--- config.mk ---
export PLATFORM = asap7
export DESIGN_NAME = skip_sequencer
export DESIGN_NICKNAME = d
export VERILOG_FILES = /design/src/rtl/ez8_pkg.sv /design/src/rtl/skip_cond.sv /design/src/rtl/skip_sequencer.sv
export SDC_FILE = /design/constraint.sdc
export NUM_CORES = 1
export LEC_CHECK = 0
export BUFFER_PORTS_ARGS = -buffer_cell BUFx2_ASAP7_75t_R
export CORE_MARGIN = 1
export CORE_UTILIZATION = 45
export CORNER = BC
export DETAILED_ROUTE_END_ITERATION = 10
export PLACE_DENSITY = 0.77
export SLEW_MARGIN = 20
export SYNTH_ARGS = -nofsm -noshare
export SYNTH_HDL_FRONTEND = slang
export SYNTH_HIERARCHICAL = 1
export SYNTH_MINIMUM_KEEP_SIZE = 0
export SYNTH_SLANG_ARGS = --single-unit
--- constraint.sdc ---
# times in ps, capacitances in fF
create_clock -name clk -period 290 [get_ports clk]
set_clock_uncertainty 10 [all_clocks]
set_input_delay 29 -clock clk [delete_from_list [all_inputs] [get_ports clk]]
set_output_delay 29 -clock clk [all_outputs]
set_load 2 [all_outputs]
--- src/rtl/ez8_pkg.sv ---
// ez8_pkg: shared definitions for the skip sequencer.
//   - opcodes of the conditional-skip instructions (SKZ, SBS, SBC)
//   - condition codes that SKZ decodes from selector[2:0]
//   - sequencer FSM state encoding
package ez8_pkg;

    localparam logic [3:0] OP_SKZ = 4'b1010;  // skip on condition code
    localparam logic [3:0] OP_SBS = 4'b1011;  // skip if bit set
    localparam logic [3:0] OP_SBC = 4'b1100;  // skip if bit clear

    typedef enum logic [2:0] {
        CC_ZERO   = 3'b000,  // V == 0
        CC_NZERO  = 3'b001,  // V != 0
        CC_MSB1   = 3'b010,  // V[MSB] = 1
        CC_MSB0   = 3'b011,  // V[MSB] = 0
        CC_GT     = 3'b100,  // V > 0, signed
        CC_LE     = 3'b101,  // V <= 0, signed
        CC_EQ     = 3'b110,  // reg == accum
        CC_LT     = 3'b111   // reg < accum, signed
    } cond_code_e;

    typedef enum logic {
        ST_IDLE = 1'b0,
        ST_SKIP = 1'b1
    } seq_state_e;

endpackage

--- src/rtl/skip_cond.sv ---
// skip_cond: combinational skip-condition evaluation.
// Ports:
//   opcode      - instruction opcode; only SKZ/SBS/SBC can produce a true condition
//   reg_value   - register-file operand
//   accum_value - accumulator operand
//   selector    - condition code (SKZ, low 3 bits) or bit index (SBS/SBC)
//   direction   - operand select, 1 = reg_value, 0 = accum_value
//   cond_o      - condition result
module skip_cond
    import ez8_pkg::*;
#(
    parameter int DATA_WIDTH = 8,
    parameter int SEL_WIDTH  = $clog2(DATA_WIDTH)
) (
    input  logic [3:0]            opcode,
    input  logic [DATA_WIDTH-1:0] reg_value,
    input  logic [DATA_WIDTH-1:0] accum_value,
    input  logic [SEL_WIDTH-1:0]  selector,
    input  logic                  direction,
    output logic                  cond_o
);

    logic [DATA_WIDTH-1:0] v;
    logic [DATA_WIDTH-1:0] v_shifted;
    logic                  sel_in_range;
    logic                  v_gt_zero;

    always_comb begin
        v            = direction ? reg_value : accum_value;
        // A shift keeps the bit pick legal for any selector width; an
        // out-of-range index is then rejected explicitly for both polarities.
        v_shifted    = v >> selector;
        sel_in_range = (32'(selector) < 32'(DATA_WIDTH));
        v_gt_zero    = ($signed(v) > $signed({DATA_WIDTH{1'b0}}));
        cond_o       = 1'b0;

        case (opcode)
            OP_SKZ: begin
                case (cond_code_e'(selector[2:0]))
                    CC_ZERO:  cond_o = (v == '0);
                    CC_NZERO: cond_o = (v != '0);
                    CC_MSB1:  cond_o = v[DATA_WIDTH-1];
                    CC_MSB0:  cond_o = ~v[DATA_WIDTH-1];
                    CC_GT:    cond_o = v_gt_zero;
                    CC_LE:    cond_o = ~v_gt_zero;
                    CC_EQ:    cond_o = (reg_value == accum_value);
                    CC_LT:    cond_o = ($signed(reg_value) < $signed(accum_value));
                    default:  cond_o = 1'b0;
                endcase
            end
            OP_SBS:  cond_o = sel_in_range & v_shifted[0];
            OP_SBC:  cond_o = sel_in_range & ~v_shifted[0];
            default: cond_o = 1'b0;
        endcase
    end

endmodule

--- src/rtl/skip_sequencer.sv ---
// skip_sequencer: decides conditional skips in the execute stage and squashes
// the following 1..MAX_SKIP consumed instructions.
//
//   state   | meaning
//   --------+-----------------------------------------------------------
//   ST_IDLE | evaluating conditions; squash = 0
//   ST_SKIP | squashing; cnt = consumed instructions left to annul
//
// Ports:
//   clk, rst_n   - clock, async active-low reset
//   valid_in     - instruction present in execute
//   stall        - instruction not consumed this cycle
//   flush_in     - taken jump/branch, abandons any skip
//   opcode, reg_value, accum_value, selector, direction - condition inputs
//   skip_count   - instructions to squash (0 -> 1, saturates at MAX_SKIP)
//   squash       - annul the instruction in execute (registered)
//   skip_taken   - one-cycle pulse after an accepted skip decision
//   skip_events  - saturating count of accepted skip decisions
module skip_sequencer
    import ez8_pkg::*;
#(
    parameter int DATA_WIDTH = 8,
    parameter int SEL_WIDTH  = $clog2(DATA_WIDTH),
    parameter int MAX_SKIP   = 3,
    parameter int CNT_WIDTH  = $clog2(MAX_SKIP + 1)
) (
    input  logic                  clk,
    input  logic                  rst_n,
    input  logic                  valid_in,
    input  logic                  stall,
    input  logic                  flush_in,
    input  logic [3:0]            opcode,
    input  logic [DATA_WIDTH-1:0] reg_value,
    input  logic [DATA_WIDTH-1:0] accum_value,
    input  logic [SEL_WIDTH-1:0]  selector,
    input  logic                  direction,
    input  logic [CNT_WIDTH-1:0]  skip_count,
    output logic                  squash,
    output logic                  skip_taken,
    output logic [15:0]           skip_events
);

    logic                 cond;
    logic                 consume;
    logic [CNT_WIDTH-1:0] load_cnt;

    seq_state_e           state_q;
    logic [CNT_WIDTH-1:0] cnt_q;
    logic                 squash_q;
    logic                 skip_taken_q;
    logic [15:0]          skip_events_q;

    skip_cond #(
        .DATA_WIDTH (DATA_WIDTH),
        .SEL_WIDTH  (SEL_WIDTH)
    ) u_cond (
        .opcode      (opcode),
        .reg_value   (reg_value),
        .accum_value (accum_value),
        .selector    (selector),
        .direction   (direction),
        .cond_o      (cond)
    );

    assign consume = valid_in & ~stall;

    always_comb begin
        if (skip_count == '0) begin
            load_cnt = CNT_WIDTH'(1);
        end else if (32'(skip_count) > 32'(MAX_SKIP)) begin
            load_cnt = CNT_WIDTH'(MAX_SKIP);
        end else begin
            load_cnt = skip_count;
        end
    end

    always_ff @(posedge clk or negedge rst_n) begin
        if (!rst_n) begin
            state_q       <= ST_IDLE;
            cnt_q         <= '0;
            squash_q      <= 1'b0;
            skip_taken_q  <= 1'b0;
            skip_events_q <= '0;
        end else begin
            skip_taken_q <= 1'b0;
            if (flush_in) begin
                state_q  <= ST_IDLE;
                cnt_q    <= '0;
                squash_q <= 1'b0;
            end else if (consume) begin
                case (state_q)
                    ST_IDLE: begin
                        if (cond) begin
                            state_q      <= ST_SKIP;
                            cnt_q        <= load_cnt;
                            squash_q     <= 1'b1;
                            skip_taken_q <= 1'b1;
                            if (skip_events_q != 16'hFFFF) begin
                                skip_events_q <= skip_events_q + 16'd1;
                            end
                        end
                    end
                    ST_SKIP: begin
                        // Conditions are ignored here: squashed instructions
                        // never start a new skip.
                        cnt_q <= cnt_q - CNT_WIDTH'(1);
                        if (cnt_q == CNT_WIDTH'(1)) begin
                            state_q  <= ST_IDLE;
                            squash_q <= 1'b0;
                        end
                    end
                    default: begin
                        state_q  <= ST_IDLE;
                        squash_q <= 1'b0;
                    end
                endcase
            end
        end
    end

    assign squash      = squash_q;
    assign skip_taken  = skip_taken_q;
    assign skip_events = skip_events_q;

endmodule
==> flow_summary.yaml, run 1 <==
run_status:
  status: "completed"
yosys:
  yosysUniqueCellTypes: 39
  yosys-top-cells-area: "DFFASRHQNx1 31%, XNOR2x2 6.8%, INVx1 6.4%, NAND2x1 5.1%, OR3x1 5.1%"
  ys_ff_latch: 21
  seq_area_frac_synth_pct: 30.69
  syn_area_sq_um: 25.94
  synth_top_cell_by_area: "DFFASRHQNx1"
  synthCells: 204
  avgSynthCellArea_sq_um: 0.1271
  synth_top_area_share_pct: 30.69
  yosys_warnings: 33
global_route:
  track_usage_pct: 7.627
  grt_max_degree: 21
  grt_overflow: 0
  grt_pass1_vias: 2184
  grt_pass1_wl_um: 918
clock_tree:
  cts.clk_slew.worst_paths_ps: 26
  htreeDepth: 1
  numCtsBuffers: 3
  clkSinkCount: 21
  clockBufferDepth: 2
  cts_tree: "done"
  clock_latency_ps: 35
  root_buffer: "BUFx2"
pwr:
  p_switching_mw: 0.08617
  power_leakage_nw: 22.08
  powerDensity_nw_per_um2: 7351
  internal_power_mw: 0.1798
  ir_drop_uv: 1812
  clkPwrFrac_pct: 26.9
  p_seq_share_pct: 35.9
  power.share.switching_pct: 32.39
  p_total_mw: 0.2660
  p_comb_share_pct: 37.1
setup_path:
  crit_path_max_fanout: 5
  worst_ep_arrival_time_ps: 297
  r2r_slack_ps: 65
  cp-start-kind: "primary input"
  required_ps: 302
  crit_type: "primary input to flip-flop"
  end_kind: "flip-flop"
floorplanning:
  fp.dieW_um: 9.592
  core_sq_um: 55.11
  num_io_pins: 49
  std_cell_rows: 27
  initial_core_util_pct: 47.06
  die_height_um: 9.592
  dieArea_sq_um: 92.01
job:
  drv_cap: 0
layout:
  final_cell_mix: "49 x BUFx2, 37 x INVx1, 36 x BUFx3, 21 x DFFASRHQNx1, 21 x TIEHIx1"
  fill_cells: 304
  layout.nets: 345
  final_cells: 367
  diodes: 0
  drive_gt1_share_pct: 45.69
  syn2layout_area_growth_pct: 39.52
  final_area_sq_um: 36.19
  final_common_cell: "BUFx2"
routing:
  ant_nets: 0
  drt_iter0_drc: 31
  wl_per_cell_um: 1.433
  drt_wl_total_um: 526
  drcViolationCount: 0
  drt_pass1_iterations: 4
  vias_per_cell: 5.891
  vias: 2162
min_path:
  hp-class: "primary input to flip-flop"
sta:
  setup-violations-final: 0
  min_period_ps: 285.2
  period_share_pct: 98.35
  slew_viol_final: 0
  worstMarginPinSlew_ps: 64.74
  fmax_mhz: 3506
  whs_ps: 5.690
  hold_violations: 0
  slew_headroom_pct: 79.77
placed_design:
  dp.cells: 357
  place_area_sq_um: 34.63
  place_congestion: 0.5606
  io_buffers: 48
  hpwl_um: 457.4
[critical path, cell delays in order]
cell and delay (ps):
BUFx2 12, OR4x1 27, OR3x1 25, AO31x2 17, XNOR2x1 8, AO32x1 19, AO211x2 18, AO21x2 15
INVx2 5, OR5x1 38, OR4x2 38, OR5x1 36, NAND2x1 9
[per-layer routing]
layer  up-vias  wire [um]  track usage (%)
M7           -          0                0
M4          21         41            2.144
M5           0         19            2.525
M1         894          -                -
M3         100        280            16.67
M6           0          0                0
M2        1147        184            15.56
[cell usage after synthesis]
| cell type | number |
|---|---|
| OR3x4 | 1 |
| INVx3 | 1 |
| OAI22x1 | 2 |
| BUFx2 | 1 |
| AOI21x1 | 5 |
| OA21x2 | 7 |
| XNOR2x1 | 3 |
| INVx1 | 38 |
| AND3x1 | 3 |
| NAND2x1 | 15 |
| DFFASRHQNx1 | 21 |
| AOI221x1 | 2 |
| AO21x2 | 1 |
| AO21x1 | 12 |
| OR3x2 | 1 |
| OR4x2 | 3 |
| AO32x1 | 2 |
| AND4x2 | 2 |
| NAND3x1 | 1 |
| AO221x1 | 2 |
| AO31x2 | 2 |
| TIEHIx1 | 1 |
| NOR2x1 | 11 |
| AND5x1 | 1 |
| XNOR2x2 | 11 |
| OR3x1 | 15 |
| OA211x2 | 5 |
| NOR3x1 | 1 |
| AO211x2 | 1 |
| AND2x2 | 9 |
| AOI22x1 | 4 |
| AOI211x1 | 1 |
| OR5x1 | 2 |
| AND4x1 | 4 |
| BUFx6f | 4 |
| OR4x1 | 6 |
| AO22x1 | 1 |
| OR2x4 | 1 |
| INVx8 | 1 |
[area by class of cell]
type,instances,area (sq um),area share (%)
tie cells,21,0.9185,2.538
flip-flops and latches,21,7.961,22.00
multi-input cells,137,15.63,43.19
inverters,40,1.895,5.238
repair buffers,90,7.757,21.43
well taps,54,1.575,4.351
clock buffers,4,0.4520,1.249
[cells by family (layout without fill, tap and decap cells)]
kind of cell / Yosys count / after routing / share of synthesized area (%)
DFF: 21 / 21 / 30.69
buffers and inverters: 45 / 134 / 9.781
xor gates and xnor gates: 14 / 14 / 8.825
other: 1 / 21 / 0.1686
AOI/OAI and AO/OA: 47 / 47 / 22.54
and+or+nand+nor: 76 / 76 / 27.99
[per-stage QoR]
| step | setup TNS, ps | setup slack, ps | utilization (%) |
|---|---|---|---|
| floorplan | -68.53 | -21.34 | - |
| CTS | 0 | 2.972 | 64.18 |
| detailed placement | -370.2 | -35.07 | 62.83 |
| finish | 0 | 4.784 | 65.66 |
| global route | -1.023 | -0.8102 | 65.66 |
| global placement | -327.4 | -31.72 | 62.83 |
[worst paths after layout]
kind | startpoint | depth (start not counted) | end
setup reg to reg | skip_events[0] | 5 | skip_events[15]
hold / removal | stall | 3 | state_q
setup / recovery | reg_value[3] | 13 | skip_events[15]
max in group asynchronous | rst_n | 4 | skip_events[12]
min in group asynchronous | rst_n | 3 | skip_events[14]
hold reg to reg | skip_events[15] | 1 | skip_events[15]
[power by group through the flow]
stage          sequential [mW]  combinational [mW]  clock, mW
6_report                0.0956              0.0988     0.0716
5_1_grt                 0.0961               0.103     0.0748
4_1_cts                 0.0956              0.0948     0.0726
3_5_place_dp            0.0983              0.0936          0
3_3_place_gp            0.0981              0.0926          0
2_1_floorplan           0.0955              0.0588          0
[flip-flops by register name, indices dropped and copies added, names as in the netlist]
name         cells
skip_events     16
cnt_q            2
state_q          1
squash           1
skip_taken       1
[what timing repair did]
action	4_1_cts	5_1_grt
hold buffers	4	0
endpoints found under the hold margin	23	0
setup endpoints to repair	0	4
resized for setup	0	18
setup buffers	0	1
(Power assumes the default switching activity.)
==> run 2: changes to the inputs <==
--- a/config.mk
+++ b/config.mk
@@ -10,7 +10,8 @@
 export CORE_UTILIZATION = 45
 export CORNER = BC
 export DETAILED_ROUTE_END_ITERATION = 10
-export PLACE_DENSITY = 0.77
+export GPL_TIMING_DRIVEN = 0
+export PLACE_DENSITY = 0.72
 export SLEW_MARGIN = 20
 export SYNTH_ARGS = -nofsm -noshare
 export SYNTH_HDL_FRONTEND = slang
==> run 2 against run 1 <==
The run now ends with setup timing unresolved. Routed wire length down 1.5%. Clock power up 1%. Global-route usage down 0.58 points. Design area down 4.9%. Worst hold slack better by 0.19 ps. Final cell count down 7.1%. Critical path depth up 1. Sequential power down 2.1%. Flip-flop and latch count unchanged. Via count down 2.0%. Utilization down 3.2 points. Critical path type unchanged. Critical endpoint unchanged. Largest power group unchanged.
==> flow_summary.yaml, run 2 (same netlist as run 1, synthesis figures left out) <==
run_status:
  status: "complete, but fails checks"
  violations: "setup timing"
layout:
  largest_reg_flops: 16
  final_core_util_pct: 62.46
  fill_cells: 325
  diodes: 0
  layout.nets: 319
  syn2layout_area_growth_pct: 32.71
  drive_gt1_share_pct: 40.42
  final_cell_mix: "40 x BUFx2, 37 x INVx1, 21 x DFFASRHQNx1, 21 x TIEHIx1, 15 x OR3x1"
  final_common_cell: "BUFx2"
floorplanning:
  fp.dieW_um: 9.592
  dieArea_sq_um: 92.01
  std_cell_rows: 27
  core_sq_um: 55.11
  die_height_um: 9.592
  initial_core_util_pct: 47.06
  num_io_pins: 49
placed_design:
  io_buffers: 47
  hpwl_um: 405.2
  dp_worst_setup_slack_ps: -58.65
  place_congestion: 0.5121
routing:
  top_layer: "M5"
  vias: 2118
  drcViolationCount: 0
  vias_per_cell: 6.211
  drt_pass1_iterations: 3
  wl_m4_um: 50
  m3_length_um: 248
  drt_iter0_drc: 52
  wl_m2_um: 192
  ant_nets: 0
  drt_wl_total_um: 518
  wl_per_cell_um: 1.519
setup_path:
  r2r_start: "state_q"
  reg2regPathDepth: 7
  end_kind: "flip-flop"
  reg2reg_to: "skip_events[15]"
  cp-start-kind: "primary input"
  r2r_slack_ps: 65
  crit_type: "primary input to flip-flop"
  crit_path_max_fanout: 6
  required_ps: 303
  worst_ep_arrival_time_ps: 305
global_route:
  grt_pass1_wl_um: 840
  grt_max_degree: 22
  track_usage_pct: 7.047
  grt_overflow: 0
  grt_pass1_vias: 2016
clock_tree:
  clock_latency_ps: 36
  cts_tree: "done"
  htreeDepth: 1
  numCtsBuffers: 3
  cts.clk_slew.worst_paths_ps: 26
  root_buffer: "BUFx2"
  clockBufferDepth: 2
  clkSinkCount: 21
sta:
  rsz0062_at_grt: "true"
  slew_viol_final: 0
  fmax_mhz: 3415
  fin_ws_ps: -2.788
  slew_headroom_pct: 79.63
  period_share_pct: 101.0
  setup-violations-final: 2
  min_period_ps: 292.8
  worstMarginPinSlew_ps: 65.18
  hold_violations: 0
min_path:
  min_path_cells: 3
  holdPathEnd: "state_q"
  min_from: "stall"
  hp-class: "primary input to flip-flop"
pwr:
  ir_drop_uv: 2113
  powerDensity_nw_per_um2: 7571
  power_leakage_nw: 20.91
job:
  drv_cap: 0
run 2: what timing repair did:
action	in CTS	in global routing
pin swaps	20	7
hold buffers	2	2
gates resized for setup	32	1
cloned	1	0
hold endpoints to repair	24	6
endpoints found under the setup margin	6	5
setup buffers	5	2
run 2: metal layers:
metal  GRT usage (%)  vias to the layer above
M7                 0                        -
M6                 0                        0
M5             2.525                        0
M4             2.737                       24
M3             14.36                      121
M2             14.76                     1130
M1                 -                      843
run 2: worst max-delay path, cell delays in order:
cell	delay (ps)
BUFx12f	11
OR4x1	27
OR3x1	26
AO31x2	18
XNOR2x1	8
AO32x1	19
AO211x2	18
AO21x2	15
INVx2	5
OR5x1	28
BUFx6f	16
OR4x2	37
OR5x1	36
NAND2x1	9
run 2: worst max-delay path by stage:
stage	end	cells after the start	start
3_5_place_dp	skip_events[15]	15	direction
6_report	skip_events[15]	14	reg_value[0]
3_3_place_gp	skip_events[15]	15	direction
2_1_floorplan	skip_events[15]	14	direction
5_1_grt	skip_events[15]	15	direction
4_1_cts	skip_events[15]	14	direction
run 2: layout make-up:
class                   count  area (sq um)  share of cell area, %
clock buffers               4        0.4520                  1.313
flip-flops and latches     21         7.961                  23.13
inverters                  40         1.895                  5.506
multi-input cells         137         15.45                  44.90
plain buffers               5        0.7727                  2.245
repair buffers             59         5.395                  15.67
tie cells                  21        0.9185                  2.668
well taps                  54         1.575                  4.574
run 2: power breakdown:
group          switching (mW)  internal [mW]
combinational          0.0452         0.0493
sequential            0.00481         0.0888
clock                  0.0350         0.0374
run 2: through the flow:
stage | power [mW] | area (sq um) | cells | hold WS [ps] | setup TNS, ps
6_report | 0.2606 | 34.42 | 341 | 5.882 | -3.838
3_3_place_gp | 0.1810 | 32.00 | 325 | 27.92 | -530.1
4_1_cts | 0.2588 | 34.03 | 337 | 0.01475 | -11.96
2_1_floorplan | 0.1542 | 27.00 | 224 | 2.097 | -68.53
3_5_place_dp | 0.1815 | 32.00 | 325 | 27.73 | -533.8
5_1_grt | 0.2686 | 34.42 | 341 | 5.338 | -11.81
==> run 3: changes to the inputs <==
--- a/config.mk
+++ b/config.mk
@@ -5,13 +5,15 @@
 export SDC_FILE = /design/constraint.sdc
 export NUM_CORES = 1
 export LEC_CHECK = 0
+export ABC_AREA = 1
 export BUFFER_PORTS_ARGS = -buffer_cell BUFx2_ASAP7_75t_R
 export CORE_MARGIN = 1
 export CORE_UTILIZATION = 45
 export CORNER = BC
 export DETAILED_ROUTE_END_ITERATION = 10
+export GPL_ROUTABILITY_DRIVEN = 0
 export GPL_TIMING_DRIVEN = 0
-export PLACE_DENSITY = 0.72
+export PLACE_DENSITY = 0.7
 export SLEW_MARGIN = 20
 export SYNTH_ARGS = -nofsm -noshare
 export SYNTH_HDL_FRONTEND = slang
==> run 3 against run 2 <==
The flow now finishes without violations. Sequential share of layout area shrank 4.5 points. Worst hold slack gained 3.5 ps. Clock power shrank 28%. Sequential power grew 84%. Non-clock buffer count shrank 10. Combinational power grew to 3.2 times the previous value. Worst setup slack gained 29 ps. Area after synthesis grew 40%. Utilization shrank 6.9 points.
==> flow_summary.yaml, run 3 <==
sta:
  hold_violations: 0
  min_period_ps: 264.2
  rsz0062_at_grt: "false"
  fmax_mhz: 3785
  period_share_pct: 91.11
  worstMarginPinSlew_ps: 70.81
  slew_viol_final: 0
  whs_ps: 9.414
  slew_headroom_pct: 77.87
  setup-violations-final: 0
layout:
  layout.nets: 417
  syn2layout_area_growth_pct: 18.01
  drive_gt1_share_pct: 30.39
  final_common_cell: "NAND2x1"
  diodes: 0
  fill_cells: 463
  largest_reg_flops: 16
  final_cell_mix: "65 x NAND2x1, 53 x BUFx2, 51 x NOR2x1, 47 x INVx1, 29 x OAI21x1"
routing:
  vias_per_cell: 5.710
  drt_iter0_drc: 38
  ant_nets: 0
  wl_per_cell_um: 1.383
  drt_wl_total_um: 621
  wl_m4_um: 34
  wl_m2_um: 233
  drcViolationCount: 0
  drt_pass1_iterations: 2
  vias: 2564
  m3_length_um: 316
run_status:
  status: "completed"
setup_path:
  path_cells: "BUFx2, INVx1, NAND2x1, NAND2x2, NAND2x1, NOR2x1, NAND2x2, AOI21x1, OAI21x1, NOR3x1, OAI21x1, NAND3x1, AOI21x1, BUFx6f, NAND2x2, OAI21x1"
  required_ps: 301
  slowest_delay_ps: 36
  worst_ep_arrival_time_ps: 276
  crit_type: "primary input to flip-flop"
  cp-start-kind: "primary input"
  end_kind: "flip-flop"
  critPathSlowestCell: "AOI21x1"
  crit_path_max_fanout: 10
yosys:
  synthAdderAreaFrac_pct: 0
  synth_top_cell_by_area: "DFFASRHQNx1"
  synth_commonest_cells: "65 x NAND2x1, 51 x NOR2x1, 47 x INVx1, 29 x OAI21x1, 21 x DFFASRHQNx1"
  synthCells: 313
  synth_comb_area_leader: "simple AND/OR/NAND/NOR gates"
  synth_top_area_share_pct: 21.95
  avgSynthCellArea_sq_um: 0.1159
  seq_area_frac_synth_pct: 21.95
  ys_async_sr_fraction_pct: 100.0
  yosys-top-cells-area: "DFFASRHQNx1 22%, NAND2x1 16%, NOR2x1 12%, OAI21x1 9.3%, XOR2x2 7.5%"
  synth_simple_gate_area_share_pct: 43.33
  syn_area_sq_um: 36.28
  yosysUniqueCellTypes: 27
  synth_most_common_cell: "NAND2x1"
  synth_compound_area_share_pct: 16.72
  yosys_warnings: 33
  synth-main-ff-cell: "DFFASRHQNx1"
  ys_ff_latch: 21
  yosys.area_share.xor_xnor_pct: 8.842
clock_tree:
  htreeDepth: 1
  clkSinkCount: 21
  cts_setup_buffers: 0
  numCtsBuffers: 3
  cts_resized: 0
  cts_tree: "done"
  clock_latency_ps: 35
  root_buffer: "BUFx2"
  clockBufferDepth: 2
  postCtsHoldBufs: 1
  cts.clk_slew.worst_paths_ps: 25
pwr:
  powerDensity_nw_per_um2: 12260
  ir_drop_uv: 4479
  power_leakage_nw: 24.86
  p_total_mw: 0.5248
floorplanning:
  core_sq_um: 76.98
  dieArea_sq_um: 120.5
  initial_core_util_pct: 47.12
  num_io_pins: 49
  std_cell_rows: 32
  fp.dieW_um: 10.98
  die_height_um: 10.98
placed_design:
  io_buffers: 46
  hpwl_um: 540.2
job:
  drv_cap: 0
global_route:
  grt_pass1_vias: 2567
  grt_overflow: 0
  grt_max_degree: 22
  track_usage_pct: 6.509
  grt_pass1_wl_um: 1055
min_path:
  hp-class: "primary input to flip-flop"
run 3: critical path, delay by kind of cell:
kind                   cells  cell delay (ps)
AOI/OAI and AO/OA          5               81
and+or+nand+nor            8              108
buffers and inverters      3               52
run 3: logic make-up after synthesis:
| group | count (synthesis) |
|---|---|
| buffers and inverters | 56 |
| DFF | 21 |
| AOI/OAI and AO/OA | 54 |
| other | 1 |
| xor gates and xnor gates | 20 |
| and+or+nand+nor | 161 |
run 3: cell type report:
cell class / count / area (sq um) / area share, %
plain buffers: 6 / 1.006 / 2.350
clock buffers: 4 / 0.2916 / 0.6812
inverters: 50 / 2.274 / 5.313
multi-input cells: 235 / 24.99 / 58.38
flip-flops and latches: 21 / 7.961 / 18.60
well taps: 64 / 1.866 / 4.360
tie cells: 21 / 0.9185 / 2.146
repair buffers: 48 / 3.499 / 8.174
run 3: stage by stage:
stage | setup TNS (ps) | cell area (sq um) | setup slack [ps] | util [%] | std cells
global placement | -82.46 | 42.37 | -10.65 | 55.04 | 443
floorplan | 0 | 37.15 | 16.22 | - | 333
finish | 0 | 42.81 | 25.79 | 55.61 | 449
CTS | 0 | 42.73 | 26.44 | 55.51 | 448
detailed placement | -96.92 | 42.37 | -10.75 | 55.04 | 443
global route | 0 | 42.81 | 16.03 | 55.61 | 449
run 3: where the power goes:
group          internal (mW)  switching (mW)  leakage (nW)  total (mW)
clock network         0.0185          0.0337         0.174      0.0522
logic                  0.135           0.166          22.3       0.301
registers              0.129          0.0431          2.36       0.172
run 3: final timing paths:
check                                 from              end  slack, ps  depth (start not counted)
setup / recovery            accum_value[7]   skip_events[1]         26                         16
hold / removal                       stall          state_q          9                          4
setup reg to reg            skip_events[8]   skip_events[1]         73                          7
hold reg to reg            skip_events[15]  skip_events[15]         31                          1
max in group asynchronous            rst_n         cnt_q[1]        240                          3
min in group asynchronous            rst_n  skip_events[10]         12                          3
run 3: layer usage:
metal | track usage, % | vias up | share of wire [%]
M1 | - | 1081 | -
M2 | 13.45 | 1347 | 38
M3 | 13.93 | 104 | 51
M4 | 1.090 | 32 | 5.5
M5 | 3.086 | 0 | 5.8
M6 | 0 | 0 | 0
M7 | 0 | - | 0
